**config.mk**
```make
export PLATFORM = asap7
export DESIGN_NAME = stack_ctrl
export DESIGN_NICKNAME = d
export VERILOG_FILES = /design/src/rtl/stack_ctrl.sv
export SDC_FILE = /design/constraint.sdc
export NUM_CORES = 1
export LEC_CHECK = 0
export ABC_CLOCK_PERIOD_IN_PS = 350
export BUFFER_PORTS_ARGS = -buffer_cell BUFx2_ASAP7_75t_R
export CAP_MARGIN = 20
export CELL_PAD_IN_SITES_DETAIL_PLACEMENT = 0
export CELL_PAD_IN_SITES_GLOBAL_PLACEMENT = 2
export CORE_UTILIZATION = 25
export CORNER = WC
export CTS_BUF_LIST = BUFx4_ASAP7_75t_R BUFx8_ASAP7_75t_R
export CTS_CLUSTER_SIZE = 16
export DETAILED_ROUTE_END_ITERATION = 6
export HOLD_SLACK_MARGIN = 3.0
export PLACE_DENSITY_LB_ADDON = 0.1
export SYNTH_ARGS = -nofsm -noshare
export SYNTH_HDL_FRONTEND = slang
export SYNTH_SLANG_ARGS = --single-unit
export TNS_END_PERCENT = 50
```
**constraint.sdc**
```tcl
# times in ps, capacitances in fF
create_clock -name Clk -period 350 [get_ports Clk]
set_clock_uncertainty 15 [all_clocks]
set_input_delay 35 -clock Clk [delete_from_list [all_inputs] [get_ports Clk]]
set_output_delay 35 -clock Clk [all_outputs]
set_load 2 [all_outputs]
```
**src/rtl/stack_ctrl.sv**
```systemverilog
// Pointer/flag controller for an 8x4 stack memory; enables are combinational, Pop_Valid lags PopEnbl by 1 cycle.
// No backpressure: a request that cannot be honoured is dropped, with a sticky error flag recording why.
module stack_ctrl #(
    parameter int ADDR_W = 3,
    parameter int DATA_W = 4
) (
    input  logic              Clk,
    input  logic              Reset,
    input  logic              Push_Req,
    input  logic              Pop_Req,
    input  logic [DATA_W-1:0] Push_Data,
    input  logic              Err_Clr,
    output logic              PushEnbl,
    output logic              PopEnbl,
    output logic [DATA_W-1:0] PushDataIn,
    output logic [0:ADDR_W-1] TOS,
    output logic              Stack_Full,
    output logic              Stack_Empty,
    output logic [ADDR_W:0]   Depth,
    output logic              Pop_Valid,
    output logic              Overflow_Err,
    output logic              Underflow_Err,
    output logic              Conflict_Err
);

    localparam logic [ADDR_W-1:0] TOP_SLOT  = '1;
    localparam logic [ADDR_W:0]   DEPTH_MAX = {1'b1, {ADDR_W{1'b0}}};

    logic [ADDR_W-1:0] tos_q;
    logic              full_q;
    logic              empty;
    logic              push_ok;
    logic              pop_ok;
    logic              ovf_set;
    logic              unf_set;
    logic              cnf_set;

    // TOS stays parked on the top slot once full; the full bit alone marks the 8th entry
    assign empty   = (tos_q == '0) && !full_q;
    assign push_ok = !Reset && Push_Req && !Pop_Req && !full_q;
    assign pop_ok  = !Reset && Pop_Req && !Push_Req && !empty;
    assign ovf_set = Push_Req && !Pop_Req && full_q;
    assign unf_set = Pop_Req && !Push_Req && empty;
    assign cnf_set = Push_Req && Pop_Req;

    assign PushEnbl    = push_ok;
    assign PopEnbl     = pop_ok;
    assign PushDataIn  = Push_Data;
    assign TOS         = tos_q;
    assign Stack_Full  = full_q;
    assign Stack_Empty = empty;
    assign Depth       = full_q ? DEPTH_MAX : {1'b0, tos_q};

    always_ff @(posedge Clk or posedge Reset) begin
        if (Reset) begin
            tos_q  <= '0;
            full_q <= 1'b0;
        end else if (push_ok) begin
            if (tos_q == TOP_SLOT) full_q <= 1'b1;
            else                   tos_q  <= tos_q + 1'b1;
        end else if (pop_ok) begin
            if (full_q) full_q <= 1'b0;
            else        tos_q  <= tos_q - 1'b1;
        end
    end

    // New error events take priority over a clear in the same cycle
    always_ff @(posedge Clk or posedge Reset) begin
        if (Reset) begin
            Pop_Valid     <= 1'b0;
            Overflow_Err  <= 1'b0;
            Underflow_Err <= 1'b0;
            Conflict_Err  <= 1'b0;
        end else begin
            Pop_Valid     <= pop_ok;
            Overflow_Err  <= (Overflow_Err  && !Err_Clr) || ovf_set;
            Underflow_Err <= (Underflow_Err && !Err_Clr) || unf_set;
            Conflict_Err  <= (Conflict_Err  && !Err_Clr) || cnf_set;
        end
    end

endmodule

```
### After elaboration in Yosys (flattened, before gate mapping)

Index checks and enable logic that the tools add are counted.

| word-level totals | value |
|---|---|
| flip-flop bits (word level) | 8 |
| bits of input ports | 9 |
| output and inout port bits | 19 |
| word-level logic and storage cells | 48 |

| cells by class | value |
|---|---|
| $add $sub $neg | 2 |
| equal/unequal tests | 4 |
| multiplexer cells | 8 |
| reductions and logical operators | 28 |

Operators with widths:

| kind | number |
|---|---|
| 1-bit logical AND | 15 |
| 3-bit 2-to-1 mux | 4 |
| 1-bit zero test | 6 |
| 4-bit 2-to-1 mux | 1 |
| 2-bit inequality test, second input constant | 2 |
| 3-bit by 1-bit adder with 3-bit output, second input constant | 1 |
| 3-bit equality test, second input constant | 1 |
| 3-bit zero test | 1 |
| 1-bit logical OR | 3 |
| 1-bit 2-to-1 mux | 3 |
| 3-bit AND reduction | 1 |
| 3-bit by 1-bit subtractor with 3-bit output, second input constant | 1 |
| 2-bit by 1-bit inequality test with 1-bit output, second input constant | 1 |
| 2-bit AND reduction | 1 |
| 2-bit nonzero test | 1 |

### Logic depth before layout (Yosys ltp)

Gate-level depths: netlist of run 1.

| depth | value |
|---|---|
| depth after elaboration | 6 |
| mapped depth | 6 |
| mapped depth without buffers | 6 |

### Least setup slack after synthesis of run 1

OpenSTA, ideal clock, no wires.

| path | value |
|---|---|
| kind | flip-flop to flip-flop |
| start | register tos_q[1], in the netlist TOS[1] |
| end | register tos_q[0], in the netlist TOS[2] |
| library setup time | 39.0 ps |
| arrival | 330.0 ps |
| required time | 296.0 ps |
| path slack | -34.0 ps |
| cell stages (with the launch flop) | 6 |
| path buffers | 1 |
| period minus slack after synthesis | 384.0 ps |
| path through | DFFASRHQNx1 > AND4x1 > BUFx6f > OR4x1 > AO21x2 > XNOR2x1 |

| on the way | value |
|---|---|
| longest elaborated chain between the ends | 6 |
| elaborated cells between the ends (all ways) | 8 |
| those cells by class | eq/ne (2); reduce/logical (6) |

RTL lines:

| what | RTL line | source |
|---|---|---|
| start: declaration | 29 | `logic [ADDR_W-1:0] tos_q;` |
| start signal: assignment | 60 | `else tos_q <= tos_q + 1'b1;` |
| start signal: assignment | 63 | `else tos_q <= tos_q - 1'b1;` |
| 3-bit zero test | 39 | `assign empty = (tos_q == '0) && !full_q;` |
| 1-bit logical AND | 39 |  |
| via Stack_Empty | 18 | `output logic Stack_Empty,` |
| 1-bit zero test | 41 | `assign pop_ok = !Reset && Pop_Req && !Push_Req && !empty;` |
| 1-bit logical AND | 41 |  |
| 2-bit nonzero test (no line) | -- |  |
| 3-bit AND reduction (no line) | -- |  |

The timed path passes the listed nets, and every way through them passes these cells.
A chain may end at the register's enable or synchronous reset.

### Worst setup path in the final report of run 1

| path | value |
|---|---|
| start | register full_q, in the netlist Stack_Full |
| end | register tos_q[2], in the netlist TOS[0] |

| on the way | value |
|---|---|
| longest elaborated chain between the ends | 6 |
| elaborated cells between the ends (all ways) | 10 |
| those cells by class | eq/ne (2); mux (1); reduce/logical (7) |

RTL lines:

| what | RTL line | source |
|---|---|---|
| start: declaration | 30 | `logic full_q;` |
| start signal: assignment | 57 | `full_q <= 1'b0;` |
| start signal: assignment | 59 | `if (tos_q == TOP_SLOT) full_q <= 1'b1;` |
| start signal: assignment | 62 | `if (full_q) full_q <= 1'b0;` |
| 1-bit zero test | 39, 40 |  |
| 1-bit logical AND | 39 |  |
| 1-bit zero test | 41 |  |
| 1-bit logical AND | 41 |  |
| 2-bit nonzero test (no line) | -- |  |
| 3-bit AND reduction (no line) | -- |  |

Parallel ways exist; a longest one is shown, timed or not.

==> flow_metrics.env, run 1 <==
export IMPL_synth_compound_area_share_pct=17.7
export IMPL_route_m3_wl_um=76
export IMPL_initial_utilization_pct=26.4
export IMPL_place_port_buffers=19
export IMPL_clock_latency_ps=66
export IMPL_gr_total_overflow=0
export IMPL_via_per_inst=4.56
export IMPL_reg2reg_slack_ps=-27
export IMPL_syn_area_per_cell_um2=0.135
export IMPL_routedWlPerCell_um=1.30
export IMPL_p_int_uw=97.1
export IMPL_worstPathMaxFanout=4
export IMPL_root_buffer="BUFx4"
export IMPL_yosys_area_top_type_share_pct=42.3
export IMPL_hold_path_class="input port to async pin"
export IMPL_maxSlewHeadroom_pct=64.9
export IMPL_crit_path_end_kind="flip-flop"
export IMPL_max_stage_delay_ps=106
export IMPL_hold_viol=0
export IMPL_switching_share_pct=36.3
export IMPL_cts_buffers=3
export IMPL_grt_max_degree=9
export IMPL_ant_nets=0
export IMPL_tightest_slew_ps=112
export IMPL_netlist_area_um2=7.17
export IMPL_cp_startpoint="Stack_Full$_DFFE_PP0P_"
export IMPL_io_pins=28
export IMPL_fin_setup_tns_ps=-80.3
export IMPL_syn_to_final_growth_pct=66.1
export IMPL_power_density_nw_per_um2=12800
export IMPL_ys_types=24
export IMPL_drv_cap=0
export IMPL_setup_viol=5
export IMPL_ir_drop_v=0.00608
export IMPL_async_flop_share_pct=100
export IMPL_synth_warnings=1
export IMPL_first_iter_violations=4
export IMPL_finalPower_uw=153
export IMPL_yosysTopAreaCell="DFFASRHQNx1"
export IMPL_drt_total_wl_um=175
export IMPL_grt_use_total_pct=4.35
export IMPL_cpLargestDelayFamily="flip-flops"
export IMPL_comb_power_share_pct=66.5
export IMPL_synthAdderAreaFrac_pct=2.85
export IMPL_clock_path_buffers=2
export IMPL_synth_comb_area_leader="buffers and inverters"
export IMPL_core_um2=27.1
export IMPL_wl_m2_um=66
export IMPL_cts_tree="done"
export IMPL_required_ps=374
export IMPL_cp_num_buf_inv=1
export IMPL_dp_hpwl_um=134
export IMPL_htreeDepth=1
export IMPL_p_leak_nw=138
export IMPL_status="finished, violations left"
export IMPL_clock_power_share_pct=12.5
export IMPL_fillers=154
export IMPL_ys_ff_latch=8
export IMPL_timing_fmax_mhz=2650
export IMPL_synth_seq_area_share_pct=42.3
export IMPL_antenna_cells=0
export IMPL_period_minus_slack_ps=377
export IMPL_cts_sinks=8
export IMPL_p_seq_share_pct=21.0
export IMPL_grt_setup_unrepaired="true"
export IMPL_drive_above_1_share_pct=57.7
export IMPL_rows=19
export IMPL_synth_simple_area_share_pct=14.0
export IMPL_worstReg2RegStart="Stack_Full$_DFFE_PP0P_"
export IMPL_fp_dieW_um=7.36
export IMPL_finalCritPeriodShare_pct=108
export IMPL_criticalPathCategory="flip-flop to flip-flop"
export IMPL_yosysMostFrequentCell="INVx1"
export IMPL_synth_area_leaders="DFFASRHQNx1 42%, INVx1 7.9%, BUFx2 7.1%"
export IMPL_slowest_stage="DFFASRHQNx1"
export IMPL_grt_pass1_vias=627
export IMPL_grt_first_pass_wirelength_um=275
export IMPL_worstSetupStartpointType="flip-flop"
export IMPL_die_height_um=7.36
export IMPL_post_route_drc_count=0
export IMPL_slew_violations=0
export IMPL_via_count=616
export IMPL_arrival_ps=401
export IMPL_m4_length_um=18
export IMPL_nets=109
export IMPL_violations="negative setup slack"
export IMPL_ys_top_cells_by_count="13 x INVx1, 8 x DFFASRHQNx1, 7 x BUFx2"
export IMPL_layout_setup_ws_ps=-27.3
export IMPL_place_gp_congestion=0.469
export IMPL_dr_pass1_iters=2
export IMPL_path_cells="BUFx2, AND3x2, FAx1, AO211x2, OAI22x1, XNOR2x2"
export IMPL_p_switching_uw=55.5
export IMPL_final_core_utilization_pct=43.9
export IMPL_syn_instance_count=53
export IMPL_clk_pin_slew_worst_paths_ps=20
export IMPL_dieArea_um2=54.1
export IMPL_synthFlopType="DFFASRHQNx1"
export IMPL_synth_xor_area_share_pct=4.67
power by group through the flow:
stage,clock network (mW),registers (mW),logic (mW)
3_5_place_dp,0,0.0364,0.0701
3_3_place_gp,0,0.0364,0.0708
2_1_floorplan,0,0.0366,0.0457
5_1_grt,0.0204,0.0326,0.106
4_1_cts,0.0194,0.0321,0.0978
6_report,0.0191,0.0320,0.102
what timing repair did:
action / CTS / global route
cloned: 0 / 0
pin swaps: 4 / 4
setup buffers: 9 / 1
endpoints found under the setup margin: 8 / 8
endpoints found under the hold margin: 3 / 0
resized for setup: 21 / 4
hold buffers: 2 / 0
cell usage in the layout (no fill, tap or decap), drive strengths merged, types with 2 or more instances in the layout:
master,instances
AND2,3
AO22,2
AO32,2
BUF,45
DFFASRHQN,8
INV,14
TIEHI,8
XNOR2,2
cell type report:
cell class	count	area, um2	share of cell area, %
flip-flops and latches	8	3.03	25.5
inverters	14	0.671	5.63
tie cells	8	0.350	2.94
repair buffers	42	3.62	30.4
clock buffers	3	0.306	2.57
well taps	38	1.11	9.30
multi-input cells	22	2.83	23.7
per-layer routing:
metal	global-route usage (%)	vias to the layer above	share of wire [%]
M7	0	-	0
M6	0	0	0
M5	3.54	0	7.4
M4	2.17	23	10
M3	7.47	28	43
M2	8.57	325	38
M1	-	240	-
worst min-delay path: stages:
cell	delay [ps]
BUFx2	24
BUFx2	31
INVx1	50
through the flow:
stage	cell area [um2]	std cells	hold slack [ps]	setup slack (ps)
after CTS	11.7	134	15.1	-27.9
after floorplan	7.48	60	18.0	-30.5
after detailed placement	10.1	120	55.0	-25.2
after global routing	11.9	135	17.2	-36.9
final	11.9	135	13.8	-27.3
after global placement	10.1	120	55.0	-27.4
registers in the layout (all words and copies together) (netlist names):
register       cells
Underflow_Err      1
Conflict_Err       1
TOS                3
Overflow_Err       1
Stack_Full         1
Pop_Valid          1
worst paths after layout:
check / endpoint / cells after the start
max: TOS[0]$_DFFE_PP0P_ / 6
min: Stack_Full$_DFFE_PP0P_ / 3
max reg2reg: TOS[0]$_DFFE_PP0P_ / 6
min in group Clk: Underflow_Err$_DFF_PP0_ / 4
min reg2reg: Overflow_Err$_DFF_PP0_ / 2
max in group asynchronous: Pop_Valid$_DFF_PP0_ / 3
logic make-up (layout without fill, tap and decap cells):
logic type | after synthesis | after routing
xor+xnor | 2 | 2
flops | 8 | 8
fa+ha+maj | 1 | 1
other cells | 1 | 8
buf+inv | 22 | 59
simple gates | 10 | 10
compound gates | 9 | 9
(Power assumes the default switching activity.)
==> run 2: changes to the inputs <==
--- a/config.mk
+++ b/config.mk
@@ -13,10 +13,11 @@
 export CORE_UTILIZATION = 25
 export CORNER = WC
 export CTS_BUF_LIST = BUFx4_ASAP7_75t_R BUFx8_ASAP7_75t_R
-export CTS_CLUSTER_SIZE = 16
+export CTS_CLUSTER_SIZE = 28
 export DETAILED_ROUTE_END_ITERATION = 6
 export HOLD_SLACK_MARGIN = 3.0
 export PLACE_DENSITY_LB_ADDON = 0.1
+export SKIP_CTS_REPAIR_TIMING = 1
 export SYNTH_ARGS = -nofsm -noshare
 export SYNTH_HDL_FRONTEND = slang
 export SYNTH_SLANG_ARGS = --single-unit
==> run 2 against run 1 <==
  * Via count is 3.1% lower
  * First-iteration DRC count increased by 100%
  * Clock-buffer cell count stayed put
  * The run still ends with negative setup slack unresolved
  * Critical path type is now flip-flop to primary output
  * Critical endpoint is now PopEnbl
  * Global-route usage decreased by 0.39 points
  * Largest power group unchanged
  * Core utilization decreased by 0.054 points
==> flow_metrics.env, run 2 (same netlist as run 1, synthesis figures left out) <==
export IMPL_m4_length_um=19
export IMPL_cts_tree="done"
export IMPL_cp_startpoint="TOS[1]$_DFFE_PP0P_"
export IMPL_path_cells="AND4x1, OR4x1, INVx1, BUFx3"
export IMPL_crit_path_end_kind="primary output"
export IMPL_initial_utilization_pct=26.4
export IMPL_fin_setup_tns_ps=-105
export IMPL_grt_max_degree=9
export IMPL_final_core_utilization_pct=43.8
export IMPL_core_um2=27.1
export IMPL_hold_path_class="input port to async pin"
export IMPL_hold_viol=0
export IMPL_routedWlPerCell_um=1.23
export IMPL_arrival_ps=340
export IMPL_max_stage_delay_ps=113
export IMPL_place_gp_congestion=0.469
export IMPL_drive_above_1_share_pct=53.1
export IMPL_nets=108
export IMPL_slowest_stage="DFFASRHQNx1"
export IMPL_slew_violations=0
export IMPL_wl_m2_um=63
export IMPL_maxSlewHeadroom_pct=64.8
export IMPL_clock_latency_ps=65
export IMPL_clock_path_buffers=2
export IMPL_htreeDepth=1
export IMPL_rows=19
export IMPL_grt_use_total_pct=3.96
export IMPL_instances_no_fill=134
export IMPL_layout_common_cells="31 x BUFx2, 13 x INVx1, 8 x DFFASRHQNx1, 8 x TIEHIx1, 7 x BUFx6f"
export IMPL_largest_reg_flops=3
export IMPL_worstReg2RegStart="TOS[1]$_DFFE_PP0P_"
export IMPL_status="finished, violations left"
export IMPL_dieArea_um2=54.1
export IMPL_final_area_um2=11.9
export IMPL_worstPathMaxFanout=5
export IMPL_final_common_cell="BUFx2"
export IMPL_antenna_cells=0
export IMPL_dp_hpwl_um=134
export IMPL_reg2reg_slack_ps=-22
export IMPL_required_ps=300
export IMPL_violations="negative setup slack"
export IMPL_root_buffer="BUFx4"
export IMPL_finalPower_uw=153
export IMPL_ant_nets=0
export IMPL_grt_first_pass_wirelength_um=249
export IMPL_power_density_nw_per_um2=12900
export IMPL_cts_sinks=8
export IMPL_drv_cap=0
export IMPL_via_per_inst=4.46
export IMPL_rr_worst_depth=5
export IMPL_criticalPathCategory="flip-flop to primary output"
export IMPL_layout_setup_ws_ps=-40.0
export IMPL_worstSetupStartpointType="flip-flop"
export IMPL_route_m3_wl_um=67
export IMPL_gr_total_overflow=0
export IMPL_syn_to_final_growth_pct=65.9
export IMPL_place_port_buffers=19
export IMPL_reg2reg_to="TOS[1]$_DFFE_PP0P_"
export IMPL_ir_drop_v=0.00558
export IMPL_drt_total_wl_um=165
export IMPL_timing_fmax_mhz=2560
export IMPL_period_minus_slack_ps=390
export IMPL_setup_viol=6
export IMPL_p_leak_nw=136
export IMPL_post_route_drc_count=0
export IMPL_clk_pin_slew_worst_paths_ps=19
export IMPL_io_pins=28
export IMPL_place_area_um2=10.1
export IMPL_first_iter_violations=8
export IMPL_cts_buffers=3
export IMPL_dp_cells=120
export IMPL_die_height_um=7.36
export IMPL_grt_setup_unrepaired="true"
export IMPL_fp_dieW_um=7.36
export IMPL_grt_pass1_vias=567
export IMPL_via_count=597
export IMPL_tightest_slew_ps=113
export IMPL_dr_pass1_iters=3
export IMPL_finalCritPeriodShare_pct=111
[run 2: critical path: cells and delay by family, from the launching register on]
family | cells | cell delay [ps]
flip-flops | 1 | 113
buffers and inverters | 2 | 52
AND/OR/NAND/NOR | 2 | 108
[run 2: area by class of cell]
class                   instances  area, um2
fillers                       153       15.3
repair buffers                 41       3.54
flip-flops and latches          8       3.03
multi-input cells              22       2.93
well taps                      38       1.11
inverters                      14      0.627
tie cells                       8      0.350
clock buffers                   3      0.306
[run 2: power by group]
part           total (mW)  switching, mW  internal (mW)
Clock              0.0189        0.00694         0.0120
Sequential         0.0345        0.00677         0.0277
Combinational      0.0995         0.0411         0.0583
[run 2: worst max-delay path by stage]
stage                              end  slack [ps]  cells past startpoint
finish                         PopEnbl         -40                      4
global route                   PopEnbl         -51                      4
CTS                            PopEnbl         -77                      4
detailed placement  TOS[2]$_DFFE_PP0P_         -25                      4
global placement    TOS[1]$_DFFE_PP0P_         -27                      4
floorplan           TOS[2]$_DFFE_PP0P_         -31                      5
[run 2: routing by layer]
| metal | up-vias | part of all wire [%] | GRT usage (%) |
|---|---|---|---|
| M3 | 31 | 41 | 6.06 |
| M4 | 22 | 12 | 2.17 |
| M7 | - | 0 | 0 |
| M2 | 306 | 38 | 8.13 |
| M1 | 238 | - | - |
| M5 | 0 | 9.1 | 3.62 |
| M6 | 0 | 0 | 0 |
[run 2: per-stage QoR]
stage,hold slack [ps],setup WS (ps)
2_1_floorplan,18.0,-30.5
3_3_place_gp,55.0,-27.4
3_5_place_dp,55.0,-25.2
4_1_cts,-7.10,-77.3
5_1_grt,17.0,-51.5
6_report,14.5,-40.0
==> run 3: changes to the inputs <==
--- a/config.mk
+++ b/config.mk
@@ -5,7 +5,7 @@
 export SDC_FILE = /design/constraint.sdc
 export NUM_CORES = 1
 export LEC_CHECK = 0
-export ABC_CLOCK_PERIOD_IN_PS = 350
+export ABC_CLOCK_PERIOD_IN_PS = 332
 export BUFFER_PORTS_ARGS = -buffer_cell BUFx2_ASAP7_75t_R
 export CAP_MARGIN = 20
 export CELL_PAD_IN_SITES_DETAIL_PLACEMENT = 0
==> constraint.sdc (replaced) <==
# times in ps, capacitances in fF
create_clock -name Clk -period 332 [get_ports Clk]
set_clock_uncertainty 15 [all_clocks]
set_input_delay 33.2 -clock Clk [delete_from_list [all_inputs] [get_ports Clk]]
set_output_delay 33.2 -clock Clk [all_outputs]
set_load 2 [all_outputs]
==> run 3 against run 2 <==
  * The run still ends with negative setup slack unresolved
  * Power up 12%
  * Sequential share of layout area down 1.0 points
  * Die area unchanged
  * Cell count up 3.7%
  * Critical path type unchanged
  * Combinational power up 17%
  * Critical path depth unchanged
  * Global-route usage up 0.34 points
  * Core utilization up 1.9 points
  * Largest cell class unchanged
==> flow_metrics.env, run 3 (same netlist as run 1, synthesis figures left out) <==
export IMPL_status="finished, violations left"
export IMPL_violations="negative setup slack"
export IMPL_wl_m2_um=64
export IMPL_drt_total_wl_um=191
export IMPL_drv_cap=0
export IMPL_syn_to_final_growth_pct=73.0
export IMPL_hold_path_class="input port to async pin"
export IMPL_grt_setup_unrepaired="true"
export IMPL_routedWlPerCell_um=1.37
export IMPL_finalCritPeriodShare_pct=115
export IMPL_core_um2=27.1
export IMPL_slowest_stage="DFFASRHQNx1"
export IMPL_antenna_cells=0
export IMPL_initial_utilization_pct=26.4
export IMPL_period_minus_slack_ps=381
export IMPL_p_leak_nw=152
export IMPL_cp_num_buf_inv=2
export IMPL_hold_slack_ps=9.09
export IMPL_io_pins=28
export IMPL_clock_latency_ps=67
export IMPL_clk_pin_slew_worst_paths_ps=21
export IMPL_hold_viol=0
export IMPL_setup_viol=11
export IMPL_criticalPathCategory="flip-flop to primary output"
export IMPL_arrival_ps=333
export IMPL_dp_hpwl_um=143
export IMPL_worstPathMaxFanout=3
export IMPL_htreeDepth=1
export IMPL_layout_common_cells="33 x BUFx2, 13 x INVx1, 9 x BUFx6f"
export IMPL_crit_path_end_kind="primary output"
export IMPL_path_cells="AND4x1, OR4x1, INVx1, BUFx3"
export IMPL_required_ps=284
export IMPL_power_density_nw_per_um2=13800
export IMPL_via_count=638
export IMPL_ant_nets=0
export IMPL_via_per_inst=4.59
export IMPL_cts_sinks=8
export IMPL_largest_reg_flops=3
export IMPL_max_stage_delay_ps=110
export IMPL_ir_drop_v=0.00545
export IMPL_gr_total_overflow=0
export IMPL_drive_above_1_share_pct=56.4
export IMPL_grt_max_degree=9
export IMPL_route_m3_wl_um=93
export IMPL_final_core_utilization_pct=45.7
export IMPL_cts_buffers=3
export IMPL_dp_slack_ps=-44.8
export IMPL_cts_tree="done"
export IMPL_grt_pass1_vias=610
export IMPL_timing_fmax_mhz=2630
export IMPL_maxSlewHeadroom_pct=66.5
export IMPL_place_port_buffers=19
export IMPL_post_route_drc_count=0
export IMPL_m4_length_um=19
export IMPL_die_height_um=7.36
export IMPL_dr_pass1_iters=2
export IMPL_dieArea_um2=54.1
export IMPL_clock_path_buffers=2
export IMPL_place_gp_congestion=0.472
export IMPL_first_iter_violations=6
export IMPL_layout_setup_ws_ps=-48.8
export IMPL_nets=113
export IMPL_slew_violations=0
export IMPL_root_buffer="BUFx4"
export IMPL_fp_dieW_um=7.36
export IMPL_cpLargestDelayFamily="flip-flops"
export IMPL_worstSetupStartpointType="flip-flop"
export IMPL_grt_first_pass_wirelength_um=270
export IMPL_grt_use_total_pct=4.30
export IMPL_rows=19
export IMPL_fin_setup_tns_ps=-331
export IMPL_tightest_slew_ps=107
export IMPL_final_common_cell="BUFx2"
==> run 3: worst reg2reg max path, delay by kind of cell (launching register included) <==
kind	cells	stage delay (ps)
buffers and inverters	3	75
XOR/XNOR	1	19
AND/OR/NAND/NOR	1	89
AO/OA/AOI/OAI	1	54
flip-flops	1	89
==> run 3: final timing paths <==
kind	to	startpoint	depth (start not counted)	slack [ps]
hold / removal	Overflow_Err$_DFF_PP0_	Reset	3	9
setup reg to reg	TOS[2]$_DFFE_PP0P_	Stack_Full$_DFFE_PP0P_	6	-41
hold reg to reg	Overflow_Err$_DFF_PP0_	Overflow_Err$_DFF_PP0_	2	86
max in group asynchronous	TOS[2]$_DFFE_PP0P_	Reset	3	260
setup / recovery	PopEnbl	TOS[0]$_DFFE_PP0P_	4	-49
min in group Clk	Overflow_Err$_DFF_PP0_	Err_Clr	4	14
==> run 3: area by class of cell <==
type,instances,area [um2]
Fill cell,162,14.7
Timing Repair Buffer,46,4.07
Sequential cell,8,3.03
Multi-Input combinational cell,22,2.89
Tap cell,38,1.11
Inverter,14,0.656
Tie cell,8,0.350
Clock buffer,3,0.306
==> run 3: where the power goes <==
group / internal (mW) / leakage, nW / total (mW) / switching (mW)
Combinational: 0.0679 / 129 / 0.116 / 0.0479
Sequential: 0.0292 / 17.8 / 0.0350 / 0.00578
Clock: 0.0126 / 4.95 / 0.0205 / 0.00781
==> run 3: per-layer routing <==
metal  part of all wire [%]  global-route usage [%]  vias up
M2                       34                    7.64      336
M4                      9.9                    2.74       19
M3                       49                    7.78       34
M6                        0                       0        0
M7                        0                       0        -
M5                      7.3                    3.29        0
M1                        -                       -      249
==> run 3: metrics by stage <==
step,power [mW],std cells,cell area [um2]
3_5_place_dp,0.116,122,10.4
4_1_cts,0.136,125,10.7
2_1_floorplan,0.0868,60,7.48
5_1_grt,0.178,139,12.4
3_3_place_gp,0.116,122,10.4
6_report,0.171,139,12.4
